## src/rtl/card_sprite_if.sv

```systemverilog
// card_sprite_if: image-write request handshake plus the two sprite memory
// ports (read and write) of card_sprite_ctrl.
//   wr_req/wr_addr/wr_data -> controller, wr_ack <- controller
//   WE/wAddr/dataIn        : memory write port driven by the controller
//   RE/rAddr               : memory read port driven by the controller
//   dataOut                : memory read data (one-cycle registered latency)
// slave  = controller view, master = requester/memory view.
interface card_sprite_if #(
    parameter int AW = 9,
    parameter int CW = 3
);
    logic          wr_req;
    logic [AW-1:0] wr_addr;
    logic [CW-1:0] wr_data;
    logic          wr_ack;
    logic          WE;
    logic          RE;
    logic [AW-1:0] wAddr;
    logic [AW-1:0] rAddr;
    logic [CW-1:0] dataIn;
    logic [CW-1:0] dataOut;

    modport slave (
        input  wr_req, wr_addr, wr_data, dataOut,
        output wr_ack, WE, RE, wAddr, rAddr, dataIn
    );

    modport master (
        output wr_req, wr_addr, wr_data, dataOut,
        input  wr_ack, WE, RE, wAddr, rAddr, dataIn
    );
endinterface

```

## src/rtl/card_sprite_ctrl.sv

```systemverilog
// card_sprite_ctrl: maps the raster position onto a SPR_W x SPR_H card image
// at a frame-latched screen position, drives the sprite memory read port and
// returns a registered colour/hit pair three cycles after the raster inputs.
// Image updates are granted on the write port only outside active video.
// Ports:
//   clk, rst            pixel clock, async active-high reset
//   hcount, vcount      raster position; active = visible pixel
//   frame_start         one-cycle pulse at frame start (position update point)
//   card_x/card_y       requested top-left, captured by pos_load
//   bus                 write handshake + memory ports (card_sprite_if.slave)
//   pix_hit/pix_color   opaque-pixel flag and colour (TRANSP when no hit)
module card_sprite_ctrl #(
    parameter int            SPR_W  = 16,
    parameter int            SPR_H  = 32,
    parameter int            AW     = 9,
    parameter int            CW     = 3,
    parameter logic [CW-1:0] TRANSP = '0
) (
    input  logic          clk,
    input  logic          rst,
    input  logic [7:0]    hcount,
    input  logic [7:0]    vcount,
    input  logic          active,
    input  logic          frame_start,
    input  logic [7:0]    card_x,
    input  logic [7:0]    card_y,
    input  logic          pos_load,
    card_sprite_if.slave  bus,
    output logic          pix_hit,
    output logic [CW-1:0] pix_color
);
    localparam int XB = $clog2(SPR_W);
    localparam int YB = $clog2(SPR_H);

    typedef enum logic {IDLE, WRITE} wr_state_e;

    // Position registers: pending (host-visible) and live (used by raster)
    logic [7:0] pend_x_q, pend_x_d, pend_y_q, pend_y_d;
    logic [7:0] cur_x_q, cur_x_d, cur_y_q, cur_y_d;

    // Read pipeline
    logic [AW-1:0] raddr_q, raddr_d;
    logic          re_q, re_d;
    logic          hit1_q, hit1_d, hit2_q, hit2_d;
    logic          pix_hit_q, pix_hit_d;
    logic [CW-1:0] pix_color_q, pix_color_d;

    // Write arbiter
    wr_state_e     state_q, state_d;
    logic          we_q, we_d, ack_q, ack_d;
    logic [AW-1:0] waddr_q, waddr_d;
    logic [CW-1:0] wdata_q, wdata_d;

    logic [8:0] dx, dy;
    logic       in_spr;

    // Negative offsets set bit 8, so the card never wraps around the screen.
    assign dx     = {1'b0, hcount} - {1'b0, cur_x_q};
    assign dy     = {1'b0, vcount} - {1'b0, cur_y_q};
    assign in_spr = active && !dx[8] && (dx < 9'(SPR_W))
                           && !dy[8] && (dy < 9'(SPR_H));

    always_comb begin
        pend_x_d = pend_x_q;
        pend_y_d = pend_y_q;
        cur_x_d  = cur_x_q;
        cur_y_d  = cur_y_q;
        if (pos_load) begin
            pend_x_d = card_x;
            pend_y_d = card_y;
        end
        // Live position only moves at frame start; a simultaneous load
        // bypasses the pending stage.
        if (frame_start) begin
            cur_x_d = pos_load ? card_x : pend_x_q;
            cur_y_d = pos_load ? card_y : pend_y_q;
        end
    end

    always_comb begin
        raddr_d     = in_spr ? AW'({dy[YB-1:0], dx[XB-1:0]}) : raddr_q;
        re_d        = in_spr;
        hit1_d      = in_spr;
        hit2_d      = hit1_q;   // aligns with dataOut from the memory
        pix_hit_d   = hit2_q && (bus.dataOut != TRANSP);
        pix_color_d = hit2_q ? bus.dataOut : TRANSP;
    end

    always_comb begin
        state_d = state_q;
        we_d    = 1'b0;
        ack_d   = 1'b0;
        waddr_d = waddr_q;
        wdata_d = wdata_q;
        case (state_q)
            IDLE: if (bus.wr_req && !active) begin
                state_d = WRITE;
                we_d    = 1'b1;
                ack_d   = 1'b1;
                waddr_d = bus.wr_addr;
                wdata_d = bus.wr_data;
            end
            // One dead cycle lets the requester retire the acked request.
            WRITE: state_d = IDLE;
            default: state_d = IDLE;
        endcase
    end

    always_ff @(posedge clk or posedge rst) begin
        if (rst) begin
            pend_x_q    <= '0;
            pend_y_q    <= '0;
            cur_x_q     <= '0;
            cur_y_q     <= '0;
            raddr_q     <= '0;
            re_q        <= 1'b0;
            hit1_q      <= 1'b0;
            hit2_q      <= 1'b0;
            pix_hit_q   <= 1'b0;
            pix_color_q <= TRANSP;
            state_q     <= IDLE;
            we_q        <= 1'b0;
            ack_q       <= 1'b0;
            waddr_q     <= '0;
            wdata_q     <= '0;
        end else begin
            pend_x_q    <= pend_x_d;
            pend_y_q    <= pend_y_d;
            cur_x_q     <= cur_x_d;
            cur_y_q     <= cur_y_d;
            raddr_q     <= raddr_d;
            re_q        <= re_d;
            hit1_q      <= hit1_d;
            hit2_q      <= hit2_d;
            pix_hit_q   <= pix_hit_d;
            pix_color_q <= pix_color_d;
            state_q     <= state_d;
            we_q        <= we_d;
            ack_q       <= ack_d;
            waddr_q     <= waddr_d;
            wdata_q     <= wdata_d;
        end
    end

    assign bus.rAddr  = raddr_q;
    assign bus.RE     = re_q;
    assign bus.WE     = we_q;
    assign bus.wr_ack = ack_q;
    assign bus.wAddr  = waddr_q;
    assign bus.dataIn = wdata_q;
    assign pix_hit    = pix_hit_q;
    assign pix_color  = pix_color_q;
endmodule

```

## src/flat_wrapper.sv

```systemverilog
// flat-port wrapper written by rule: the top's interface ports become plain ports
module card_sprite_ctrl_flat 
#(
    parameter int            SPR_W  = 16,
    parameter int            SPR_H  = 32,
    parameter int            AW     = 9,
    parameter int            CW     = 3,
    parameter logic [CW-1:0] TRANSP = '0
)
  (clk, rst, hcount, vcount, active, frame_start, card_x, card_y, pos_load, pix_hit, pix_color, bus_wr_req, bus_wr_addr, bus_wr_data, bus_dataOut, bus_wr_ack, bus_WE, bus_RE, bus_wAddr, bus_rAddr, bus_dataIn);
  card_sprite_if #(.AW(AW), .CW(CW)) bus_i ();
  input  logic clk;
  input  logic rst;
  input  logic [7:0] hcount;
  input  logic [7:0] vcount;
  input  logic active;
  input  logic frame_start;
  input  logic [7:0] card_x;
  input  logic [7:0] card_y;
  input  logic pos_load;
  output logic pix_hit;
  output logic [CW-1:0] pix_color;
  input wire logic [$bits(bus_i.wr_req)-1:0] bus_wr_req;
  input wire logic [$bits(bus_i.wr_addr)-1:0] bus_wr_addr;
  input wire logic [$bits(bus_i.wr_data)-1:0] bus_wr_data;
  input wire logic [$bits(bus_i.dataOut)-1:0] bus_dataOut;
  output wire logic [$bits(bus_i.wr_ack)-1:0] bus_wr_ack;
  output wire logic [$bits(bus_i.WE)-1:0] bus_WE;
  output wire logic [$bits(bus_i.RE)-1:0] bus_RE;
  output wire logic [$bits(bus_i.wAddr)-1:0] bus_wAddr;
  output wire logic [$bits(bus_i.rAddr)-1:0] bus_rAddr;
  output wire logic [$bits(bus_i.dataIn)-1:0] bus_dataIn;
  assign bus_i.wr_req = bus_wr_req;
  assign bus_i.wr_addr = bus_wr_addr;
  assign bus_i.wr_data = bus_wr_data;
  assign bus_i.dataOut = bus_dataOut;
  assign bus_wr_ack = bus_i.wr_ack;
  assign bus_WE = bus_i.WE;
  assign bus_RE = bus_i.RE;
  assign bus_wAddr = bus_i.wAddr;
  assign bus_rAddr = bus_i.rAddr;
  assign bus_dataIn = bus_i.dataIn;
  card_sprite_ctrl #(.SPR_W(SPR_W), .SPR_H(SPR_H), .AW(AW), .CW(CW), .TRANSP(TRANSP)) u_core (.clk(clk), .rst(rst), .hcount(hcount), .vcount(vcount), .active(active), .frame_start(frame_start), .card_x(card_x), .card_y(card_y), .pos_load(pos_load), .bus(bus_i), .pix_hit(pix_hit), .pix_color(pix_color));
endmodule
```

## config.mk

```make
export PLATFORM = asap7
export DESIGN_NAME = card_sprite_ctrl_flat
export DESIGN_NICKNAME = d
export VERILOG_FILES = /design/src/rtl/card_sprite_if.sv /design/src/rtl/card_sprite_ctrl.sv /design/src/flat_wrapper.sv
export SDC_FILE = /design/constraint.sdc
export NUM_CORES = 1
export LEC_CHECK = 0
export BUFFER_PORTS_ARGS = -buffer_cell BUFx3_ASAP7_75t_R
export CORE_UTILIZATION = 50
export CORNER = WC
export DETAILED_ROUTE_END_ITERATION = 12
export PLACE_DENSITY = 0.75
export SLEW_MARGIN = 20
export SYNTH_ARGS = -nofsm -noshare
export SYNTH_HDL_FRONTEND = slang
export SYNTH_SLANG_ARGS = --single-unit
```

## constraint.sdc

```tcl
# times in ps, capacitances in fF
create_clock -name clk -period 905 [get_ports clk]
set_input_delay 135.75 -clock clk [delete_from_list [all_inputs] [get_ports clk]]
set_output_delay 135.75 -clock clk [all_outputs]
set_load 5 [all_outputs]
```

* Word-level counts from Yosys, hierarchy flattened
Index checks and enable logic that the tools add are counted.
** Cells by class
- $add $sub $neg :: 2
- Multiply operators :: 0
- Divide/modulo/power cells :: 0
- Magnitude comparators :: 2
- Eq/ne operators :: 0
- Shift-type cells :: 0
- Muxes and demuxes :: 6
- Bitwise operators :: 1
- Reduce and logical (&&, ||, !) cells :: 11
** Operators by type and width (count)
- $sub 8x8->9 :: 2
- $mux 8 :: 2
- $lt 9x5->1 const B :: 1
- $lt 9x6->1 const B :: 1
- $logic_and 1x1->1 :: 6
- $logic_not 1->1 :: 3
- $mux 3 :: 1
- $reduce_bool 3->1 :: 1
- $mux 1 :: 2
- $pmux 1 s2 :: 1
- $reduce_and 2->1 :: 1
- $not 1->1 :: 1
** Storage, ports and cells
- Flip-flop bits (word level) :: 61
- Bits in latches :: 0
- RAM bits :: 0
- Bits in read-only memories :: 0
- Bits of input ports :: 53
- Output and inout port bits :: 28
- Logic and storage cells :: 35
- Memories kept :: 0

* Logic depth before layout (Yosys ltp)
Gate-level depths: netlist of run 1.
- Word-level depth :: 6
- Depth in mapped cells :: 10
- Mapped depth without buffers :: 9

* Worst setup path after synthesis of run 1
OpenSTA, ideal clock, no wires.
- Path kind :: in2reg
- Start point :: in vcount[0]
- End point :: reg u_core.raddr_q[0], in the netlist u_core.bus.rAddr[0]
- Library setup time :: 34.5 ps
- Arrival time :: 536.4 ps
- Data required time :: 870.5 ps
- Setup slack :: 334.1 ps
- Stages on the path :: 10
- Buffers on the path :: 1
- Path through :: NOR2x1 -> FAx1 -> OA22x2 -> AO221x1 -> AND3x1 -> OA22x2 -> OA211x2 -> BUFx6f -> NAND3x2 -> AO21x2
** On the way
- Cells in the longest elaborated chain, start to end :: 4
- Elaborated cells between the ends (all ways) :: 5
- Those cells by class :: add/sub: 1; order compare: 1; reduce/logical: 3
** RTL lines
- start, declared :: RTL line flat_wrapper.sv:15 : input logic [7:0] vcount;
- $sub 8x8->9 * :: RTL line card_sprite_ctrl.sv:59 : assign dy = {1'b0, vcount} - {1'b0, cur_y_q};
- parallel branches: the longest is 2 deep, another holds $lt 9x6->1
- $logic_and 1x1->1 * :: RTL line card_sprite_ctrl.sv:61 : && !dy[8] && (dy < 9'(SPR_H));
- end signal, assigned :: RTL line card_sprite_ctrl.sv:131 : raddr_q <= raddr_d;
- end, declared :: RTL line card_sprite_ctrl.sv:42 : logic [AW-1:0] raddr_q, raddr_d;
Every way passes the cells marked *.
A chain may end at the register's enable or synchronous reset.

* Final worst setup path of run 1
- Start point :: reg u_core.cur_x_q[0]
- End point :: reg u_core.raddr_q[4], in the netlist u_core.bus.rAddr[4]
** On the way
- Cells in the longest elaborated chain, start to end :: 6
- Elaborated cells between the ends (all ways) :: 7
- Those cells by class :: add/sub: 1; order compare: 1; reduce/logical: 5
** RTL lines
- start, declared :: RTL line card_sprite_ctrl.sv:39 : logic [7:0] cur_x_q, cur_x_d, cur_y_q, cur_y_d;
- start signal, assigned :: RTL line card_sprite_ctrl.sv:129 : cur_x_q <= cur_x_d;
- $sub 8x8->9 * :: RTL line card_sprite_ctrl.sv:58 : assign dx = {1'b0, hcount} - {1'b0, cur_x_q};
- parallel branches: the longest is 2 deep, another holds $lt 9x5->1
- $logic_and 1x1->1 * :: RTL line card_sprite_ctrl.sv:60 : assign in_spr = active && !dx[8] && (dx < 9'(SPR_W))
- $logic_and 1x1->1 * (2 in a row) :: RTL line card_sprite_ctrl.sv:61
Marks and branches as above.

==> results.ini, run 1 <==
[yosys]
netlist-cell-type-count=32
synth_ff_type=DFFASRHQNx1
postSynthCellCount=304
ys_seq_elements=60
synth.top_cells.by_area=DFFASRHQNx1 49%, OA21x2 6.6%, AO21x1 4.7%
synth_sequential_area_ratio_pct=48.7
async_flop_share_pct=100
avgSynthCellArea_um2=0.154
synthDominantAreaCellType=DFFASRHQNx1
synth.top_cell.area_share_pct=48.7
syn_area_um2=46.7
ys.warnings.count=1

[layout]
num-nets-final=499
multi_input_comb_area_um2=21.3
final_layout_size_suffix_gt1_share_pct=44.9
area.sequential_um2=22.7
layoutNonFillerInstCount=518
layout_common_cells=80 x BUFx3, 60 x DFFASRHQNx1, 60 x TIEHIx1
num-fill-cells=494
antennaDiodeCount=0
stdcell_area_um2=58.9
area_growth_pct=26.1
layout_commonest_cell=BUFx3

[global_routing]
first_global_vias=3052
pin_count_of_the_biggest_net_entering_global_routing=33
globalRoute.totalOverflow=0
grt_usage_pct=7.66
grt_first_pass_wirelength_um=1350

[timing]
worstMarginPinSlew_ps=208
grt_setup_unrepaired=no
fin_ws_ps=313
final_hold_viol_count=0
maxSlewHeadroom_pct=35.0
min_period_over_period_pct=65.4
max_freq_ghz=1.69
setup_tns_ps=0
count_of_pins_over_their_slew_limit=0
final_setup_fails=0
final.min_clock_period_ps=592
finClkSkew_ps=8.73

[placement]
placedCellCount=503
detailed_placement_hpwl_um=643
dp_slack_ps=283
gpl.final_weighted_congestion=0.519
port_buffers=80
dpl_cell_area_um2=57.5

[worst_hold_path]
hold_path.class=input port to asynchronous set/reset pin

[drt]
routed_via_density=6.11
first_pass_iters=4
drt-total-wl_um=813
m3RoutedLength_um=380
average_wire_length_per_cell_after_detail_routing_um=1.57
detailedRoute.firstIterationViolations=99
drc=0
detailroute.via_count=3166
route.m4.wl_um=68
top_metal_used=M5
antenna_left=0
m2_wire_length_um=303

[power]
vdd.ir_drop.worst_v=0.000759
design_power_total_mw=0.153
power-per-cell-area_nw_per_um2=2600
power.static_leakage_nw=567

[die]
design.portCount=81
floorplan.core_area_um2=90.8
start_util_pct=51.4
design.die.area_um2=136
die_h_um=11.7
placementRows=35
die_x_um=11.7

[cts]
worstSkewPairLatency_ps=93
cts_sinks=60
clk_transition_reported_paths_ps=49
tritoncts_clock_tree=built
holdBufCountCts=0
clk_path_buf_depth=2
cts-buffers-inserted=9
clk_root_buffer_cell=BUFx2
cts_htree_levels=3
cts.repair.resized=0
cts_post_setup_buffers_inserted=0

[worst_setup_path]
worst_endpoint_required_time_ps=970
critical_path_arrival_ps=657
crit_path_max_fo=10
timing_worst_setup_path_type=register to register
end_kind=register
critical_path.startpoint_type=register

[run]
maxCapViolations=0

[status]
run_status=complete, no violations

==> worst max-delay path: stages (launching register included) <==
cell and delay [ps]:
DFFASRHQNx1 128, NOR2x1 35, FAx1 40, AO21x1 44, AO221x1 57, AND3x1 32
OA22x2 36, OA211x2 77, NAND3x2 63, AO21x2 48
==> worst paths after layout <==
path                                   start              endpoint  slack (ps)  cells past startpoint
hold / removal                           rst  u_core.bus.dataIn[0]          61                      2
setup / recovery           u_core.cur_x_q[0]   u_core.bus.rAddr[4]         313                      9
min in group clk              bus_dataOut[1]   u_core.pix_color[1]          62                      2
max in group asynchronous                rst     u_core.cur_y_q[3]         658                      3
setup reg to reg           u_core.cur_x_q[0]   u_core.bus.rAddr[4]         313                      9
hold reg to reg                u_core.bus.RE         u_core.hit2_q          72                      1
==> synthesized netlist by cell type (3+ instances only) <==
cell,count
DFFASRHQNx1,60
INVx1,39
OA21x2,30
AO21x1,25
NOR2x1,18
NAND2x1,16
OR2x2,15
XOR2x2,13
AND2x2,9
AND4x2,9
BUFx2,9
XNOR2x2,9
AOI21x1,8
OA211x2,7
AO22x1,6
OR3x1,4
AO21x2,3
OA22x2,3
==> routing by layer <==
metal  vias up  global-route usage (%)
M4          68                    2.72
M2        1688                    16.7
M7           -                       0
M1        1230                       -
M3         180                    14.3
M6           0                       0
M5           0                    4.35
==> kinds of logic after synthesis <==
| family | share of synthesized area (%) |
|---|---|
| other | 0.0937 |
| XOR/XNOR | 7.56 |
| buffers and inverters | 5.56 |
| flip-flops | 48.7 |
| AND/OR/NAND/NOR | 16.3 |
| adder cells (fa/ha/maj) | 1.44 |
| AO/OA/AOI/OAI | 20.3 |
==> cell type report <==
| type | instances | share of cell area [%] |
|---|---|---|
| flip-flops and latches | 60 | 38.6 |
| multi-input cells | 193 | 36.2 |
| repair buffers | 81 | 12.0 |
| tie cells | 60 | 4.46 |
| well taps | 70 | 3.47 |
| inverters | 39 | 2.97 |
| clock buffers | 12 | 1.88 |
| clock inverters | 3 | 0.421 |
==> where the power goes <==
group          switching, mW  total (mW)  internal, mW  leakage [nW]
logic                 0.0254      0.0525        0.0268           398
clock network         0.0219      0.0384        0.0164          20.9
registers            0.00487      0.0621        0.0571           148
==> through the flow <==
stage	hold slack [ps]	util [%]
2_1_floorplan	81.0	-
3_3_place_gp	80.2	63.4
3_5_place_dp	80.8	63.4
4_1_cts	57.8	64.8
5_1_grt	51.3	64.8
6_report	61.3	64.8
==> state kept, by name, summed over array words and instances, names as in the netlist <==
register	flops
u_core.pix_color	3
u_core.hit2_q	1
u_core.pend_x_q	8
u_core.cur_y_q	8
u_core.bus.dataIn	3
u_core.state_q	1
u_core.bus.rAddr	9
u_core.bus.wAddr	9
u_core.bus.RE	1
u_core.cur_x_q	8
u_core.pix_hit	1
u_core.pend_y_q	8
Note: power is estimated with default switching activity, not from simulation.
==> run 2: changes to the inputs <==
--- a/config.mk
+++ b/config.mk
@@ -9,7 +9,7 @@
 export CORE_UTILIZATION = 50
 export CORNER = WC
 export DETAILED_ROUTE_END_ITERATION = 12
-export PLACE_DENSITY = 0.75
+export PLACE_DENSITY = 0.78
 export SLEW_MARGIN = 20
 export SYNTH_ARGS = -nofsm -noshare
 export SYNTH_HDL_FRONTEND = slang
==> constraint.sdc (replaced) <==
# times in ps, capacitances in fF
create_clock -name clk -period 530 [get_ports clk]
set_input_delay 79.5 -clock clk [delete_from_list [all_inputs] [get_ports clk]]
set_output_delay 79.5 -clock clk [all_outputs]
set_load 5 [all_outputs]
==> run 2 against run 1 <==
Net effect:
- the flow now finishes with violations (negative setup slack)
- worst hold slack worse by 51 ps
- clock skew down 1.0 ps
- combinational power up 82%
==> results.ini, run 2 (same netlist as run 1, synthesis figures left out) <==
[status]
run_status=finished, violations left
failing_checks=negative setup slack

[timing]
worstMarginPinSlew_ps=202  ; -6.04 ps
fin_ws_ps=-2.46  ; -316 ps
count_of_pins_over_their_slew_limit=0  ; unchanged
finClkSkew_ps=7.71  ; -1.02 ps
grt_setup_unrepaired=yes
final.min_clock_period_ps=532  ; -59.3 ps
final_setup_fails=5  ; +5
setup_tns_ps=-8.58  ; -8.58 ps
min_period_over_period_pct=100  ; +35 points
maxSlewHeadroom_pct=36.9  ; +1.9 points
max_freq_ghz=1.88  ; +11%
final_hold_viol_count=0  ; unchanged

[drt]
antenna_left=0  ; unchanged
first_pass_iters=2  ; -2
routed_via_density=6.17  ; +0.99%
detailroute.via_count=3327  ; +5.1%
detailedRoute.firstIterationViolations=72  ; -27%
drc=0  ; unchanged
average_wire_length_per_cell_after_detail_routing_um=1.61  ; +2.5%
drt-total-wl_um=867  ; +6.6%

[worst_setup_path]
critical_path.startpoint=u_core.cur_x_q[0]
timing_worst_setup_path_type=register to register
crit_buf_inv=0  ; unchanged
timing.critical_path.slowest_cell_delay_ps=107  ; -21 ps
crit_cells=9  ; unchanged
worst_endpoint_required_time_ps=593  ; -377 ps
crit_path_max_fo=8  ; -2
critical_path.reg2reg.startpoint=u_core.cur_x_q[0]
cpLargestDelayFamily=compound AO/OA/AOI/OAI gates
worst_path_max_delay_cell=DFFASRHQNx1
critical_path.startpoint_type=register
cp_cell_sequence=NOR2x1, FAx1, AO21x1, AO221x1, AND3x1, OA22x2, OA211x2, NAND3x2, AO21x2
r2r.worst_path.cells=9  ; unchanged
critical_path_arrival_ps=595  ; -62 ps
end_kind=register

[cts]
cts_htree_levels=3  ; unchanged
cts-buffers-inserted=9  ; unchanged
clk_root_buffer_cell=BUFx2
cts_sinks=60  ; unchanged
tritoncts_clock_tree=built
clk_transition_reported_paths_ps=44  ; -5 ps
worstSkewPairLatency_ps=92  ; about the same
clk_path_buf_depth=2  ; unchanged

[global_routing]
first_global_vias=3186  ; +4.4%
grt_first_pass_wirelength_um=1440  ; +6.6%
grt_usage_pct=8.20  ; +0.53 points
globalRoute.totalOverflow=0  ; unchanged
pin_count_of_the_biggest_net_entering_global_routing=45  ; +36%

[placement]
dp_slack_ps=-8.06  ; -291 ps
port_buffers=80  ; unchanged
placedCellCount=522  ; +3.8%
gpl.final_weighted_congestion=0.539  ; +3.8%
detailed_placement_hpwl_um=695  ; +8.1%
dpl_cell_area_um2=59.0  ; +2.5%

[layout]
layout_commonest_cell=BUFx3
layout.core_utilization_pct=66.8  ; +2.0 points
num-nets-final=522  ; +4.6%
final_layout_size_suffix_gt1_share_pct=47.5  ; +2.7 points
area_growth_pct=29.9
layout_common_cells=84 x BUFx3, 60 x DFFASRHQNx1, 60 x TIEHIx1
antennaDiodeCount=0  ; unchanged
layoutNonFillerInstCount=539  ; +4.1%
stdcell_area_um2=60.7  ; +3.0%

[power]
power.static_leakage_nw=602  ; +6.1%
power-per-cell-area_nw_per_um2=4380  ; +69%
vdd.ir_drop.worst_v=0.00135  ; +78%

[die]
placementRows=35  ; unchanged
design.portCount=81  ; unchanged
design.die.area_um2=136  ; unchanged
floorplan.core_area_um2=90.8  ; unchanged
die_x_um=11.7  ; unchanged
start_util_pct=51.4  ; unchanged
die_h_um=11.7  ; unchanged

[worst_hold_path]
hold_path_depth=2
min_from=bus_dataOut[2]
hold_path.class=input port to register

[run]
maxCapViolations=0  ; unchanged

run 2: cell types whose count changed in the layout (fill, tap and decap cells not counted):
cell and change:
BUFx2 +17, BUFx3 +4, INVx4 -2, AND4x1 -1
AND4x2 +1, BUFx10 +1, BUFx6f +1
run 2: final cells by class:
class,count,area (um2)
fill,508,30.2
clock inverter,1,0.0729
sequential,60,22.7
tap,70,2.04
tie,60,2.62
timing repair buffer,104,8.88
clock buffer,12,1.24
inverter,39,1.75
multi-input combinational,193,21.3
run 2: worst paths after layout:
check / endpoint / slack, ps
max: u_core.bus.rAddr[4] / -2
min: u_core.pix_color[2] / 10
max reg2reg: u_core.bus.rAddr[4] / -2
min reg2reg: u_core.hit2_q / 76
max in group asynchronous: u_core.cur_y_q[6] / 360
min in group asynchronous: u_core.pix_color[1] / 23
run 2: what timing repair did:
action,4_1_cts,5_1_grt
hold buffers,0,2
endpoints found under the setup margin,7,9
pin swaps,5,8
setup buffers,1,1
resized for setup,3,1
hold endpoints to repair,0,2
run 2: stage by stage:
stage / hold slack (ps) / power [mW]
after floorplan: 81.0 / 0.177
final: 10.4 / 0.266
after global placement: 75.8 / 0.200
after CTS: 3.89 / 0.267
after detailed placement: 75.4 / 0.202
after global routing: 1.56 / 0.276
run 2: power by group:
group / total [mW] / internal [mW] / switching (mW) / leakage (nW)
combinational: 0.0954 / 0.0490 / 0.0460 / 432
sequential: 0.105 / 0.0975 / 0.00715 / 148
clock: 0.0659 / 0.0312 / 0.0347 / 21.3
run 2: routing by layer:
layer | global-route usage, % | routed length (um)
M2 | 17.3 | 292
M3 | 16.2 | 426
M4 | 2.81 | 84
M5 | 4.19 | 63
M6 | 0 | 0
M7 | 0 | 0
==> run 3: changes to the inputs <==
--- a/config.mk
+++ b/config.mk
@@ -6,6 +6,7 @@
 export NUM_CORES = 1
 export LEC_CHECK = 0
 export BUFFER_PORTS_ARGS = -buffer_cell BUFx3_ASAP7_75t_R
+export CORE_MARGIN = 1.2
 export CORE_UTILIZATION = 50
 export CORNER = WC
 export DETAILED_ROUTE_END_ITERATION = 12
@@ -14,3 +15,4 @@
 export SYNTH_ARGS = -nofsm -noshare
 export SYNTH_HDL_FRONTEND = slang
 export SYNTH_SLANG_ARGS = --single-unit
+export TNS_END_PERCENT = 50
==> run 3 against run 2 <==
Net effect:
- the flow still finishes with violations (negative setup slack)
- via count grew 1.4%
- cell area rose by 1.5%
- combinational power about the same
- sequential cell count is the same
- total power is 2.7% higher
- wire length unchanged
- fmax is essentially flat
- utilization increased by 1.0 points
- count of clock-buffer cells in the layout stayed put
- worst hold slack lost 4.2 ps
==> results.ini, run 3 (same netlist as run 1, synthesis figures left out) <==
[power]
vdd.ir_drop.worst_v=0.00134  ; -1.3%
power.static_leakage_nw=613  ; +2.0%
sequential_power_share_pct=38.3  ; -1.1 points
combPwrFrac_pct=35.0  ; -0.8 points
power-per-cell-area_nw_per_um2=4440  ; +1.2%
power.share.clock_pct=26.7  ; +1.9 points
design_power_total_mw=0.273  ; +2.7%
netSwitchingPower_mw=0.0934  ; +6.4%
intPower_mw=0.179  ; +0.86%
netSwitchingFraction_pct=34.2  ; +1.2 points

[placement]
gpl.final_weighted_congestion=0.576  ; +6.8%
dpl_cell_area_um2=58.7  ; -0.49%
detailed_placement_hpwl_um=678  ; -2.5%
port_buffers=80  ; unchanged

[layout]
area.sequential_um2=22.7  ; unchanged
layout.core_utilization_pct=67.8  ; +1.0 points
num-fill-cells=497  ; -2.2%
layout_common_cells=83 x BUFx3, 60 x DFFASRHQNx1, 60 x TIEHIx1
final_layout_size_suffix_gt1_share_pct=48.5  ; +0.99 points
layout_commonest_cell=BUFx3
stdcell_area_um2=61.6  ; +1.5%
num-nets-final=528  ; +1.1%
multi_input_comb_area_um2=21.4  ; +0.55%
area_growth_pct=31.9
antennaDiodeCount=0  ; unchanged

[worst_setup_path]
crit_path_max_fo=6  ; -2
ff2ff_setup_slack_ps=-2  ; about the same
worstReg2RegEnd=u_core.bus.rAddr[0]
timing_worst_setup_path_type=register to register
critical_path.reg2reg.startpoint=u_core.cur_x_q[1]
end_kind=register
r2r.worst_path.cells=9  ; unchanged
critical_path_arrival_ps=599  ; +4 ps
critical_path.startpoint_type=register
worst_endpoint_required_time_ps=597  ; +4 ps

[drt]
antenna_left=0  ; unchanged
routed_via_density=6.16  ; -0.25%
m3RoutedLength_um=396  ; -7.0%
average_wire_length_per_cell_after_detail_routing_um=1.58  ; -1.6%
detailedRoute.firstIterationViolations=72  ; unchanged
m2_wire_length_um=313  ; +7.2%
drc=0  ; unchanged
detailroute.via_count=3374  ; +1.4%
drt-total-wl_um=867  ; unchanged
route.m4.wl_um=86  ; +2.4%
first_pass_iters=4  ; +2

[timing]
count_of_pins_over_their_slew_limit=0  ; unchanged
worstMarginPinSlew_ps=199  ; -2.85 ps
maxSlewHeadroom_pct=37.8  ; +0.89 points
final.min_clock_period_ps=532  ; -0.0119 ps
worst_hold_slack_ps=6.24  ; -4.16 ps
grt_setup_unrepaired=yes
final_setup_fails=2  ; -3
setup_tns_ps=-4.77  ; +3.81 ps
finClkSkew_ps=9.90  ; +2.19 ps
min_period_over_period_pct=100  ; about the same
fin_ws_ps=-2.44  ; +0.0119 ps
max_freq_ghz=1.88  ; about the same
final_hold_viol_count=0  ; unchanged

[global_routing]
globalRoute.totalOverflow=0  ; unchanged
grt_first_pass_wirelength_um=1430  ; -1.1%
grt_usage_pct=7.41  ; -0.78 points
pin_count_of_the_biggest_net_entering_global_routing=54  ; +20%
first_global_vias=3126  ; -1.9%

[die]
floorplan.core_area_um2=90.8  ; unchanged
design.die.area_um2=146  ; +7.0%
die_x_um=12.1  ; +3.4%
design.portCount=81  ; unchanged
placementRows=35  ; unchanged
start_util_pct=51.4  ; unchanged
die_h_um=12.1  ; +3.4%

[cts]
worstSkewPairLatency_ps=96  ; +5 ps
cts-buffers-inserted=9  ; unchanged
tritoncts_clock_tree=built
clk_transition_reported_paths_ps=51  ; +7 ps
clk_path_buf_depth=2  ; unchanged
cts_sinks=60  ; unchanged
cts_htree_levels=3  ; unchanged
clk_root_buffer_cell=BUFx2

[worst_hold_path]
min_from=card_y[3]
endpoint_of_the_worst_hold_path=u_core.pend_y_q[3]
hold_path_depth=2  ; unchanged
hold_path.class=input port to register

[status]
run_status=finished, violations left
failing_checks=negative setup slack

[run]
maxCapViolations=0  ; unchanged

run 3: critical path, stage by stage, from the launching register on:
cell and delay [ps]:
DFFASRHQNx1 109, INVx1 32, FAx1 38, AO21x1 45, AO221x1 57, AND3x1 32, OA22x2 38, OA211x2 72
NAND3x2 43, AO21x2 37
run 3: worst max path at each step:
stage | from | to | slack [ps]
after floorplan | u_core.cur_y_q[0] | u_core.bus.rAddr[0] | -19
after global placement | vcount[0] | u_core.bus.rAddr[2] | -3
after detailed placement | vcount[0] | u_core.bus.rAddr[1] | -11
after CTS | u_core.cur_x_q[0] | u_core.bus.rAddr[8] | -2
after global routing | u_core.cur_y_q[0] | u_core.bus.rAddr[1] | -19
final | u_core.cur_x_q[1] | u_core.bus.rAddr[0] | -2
run 3: area by class of cell:
class	count	area share, %
timing repair buffer	109	15.3
clock buffer	12	1.96
inverter	39	2.84
clock inverter	4	0.592
tie	60	4.26
sequential	60	36.9
multi-input combinational	194	34.8
tap	70	3.31
run 3: routing by layer:
| layer | GRT usage, % | vias up | part of all wire, % |
|---|---|---|---|
| M2 | 16.7 | 1788 | 36 |
| M3 | 13.2 | 227 | 46 |
| M1 | - | 1292 | - |
| M5 | 4.49 | 0 | 8.2 |
| M6 | 0 | 0 | 0 |
| M4 | 2.54 | 67 | 9.9 |
| M7 | 0 | - | 0 |
run 3: repair_timing:
item	in CTS	in global routing
endpoints found under the hold margin	0	27
resized for setup	1	0
pin swaps	4	1
endpoints found under the setup margin	10	10
setup buffers	0	1
cloned	1	0
hold buffers	0	10
run 3: per-stage QoR:
stage	worst slack, ps	instances
after floorplan	-18.7	363
after global placement	-2.66	518
after detailed placement	-10.5	518
after CTS	-2.47	535
after global routing	-19.3	548
final	-2.44	548
run 3: power by group through the flow:
stage / registers [mW] / clock network (mW) / logic (mW)
3_5_place_dp: 0.107 / 0 / 0.0930
2_1_floorplan: 0.107 / 0 / 0.0697
5_1_grt: 0.106 / 0.0770 / 0.100
4_1_cts: 0.105 / 0.0739 / 0.0939
6_report: 0.105 / 0.0729 / 0.0956
3_3_place_gp: 0.107 / 0 / 0.0921
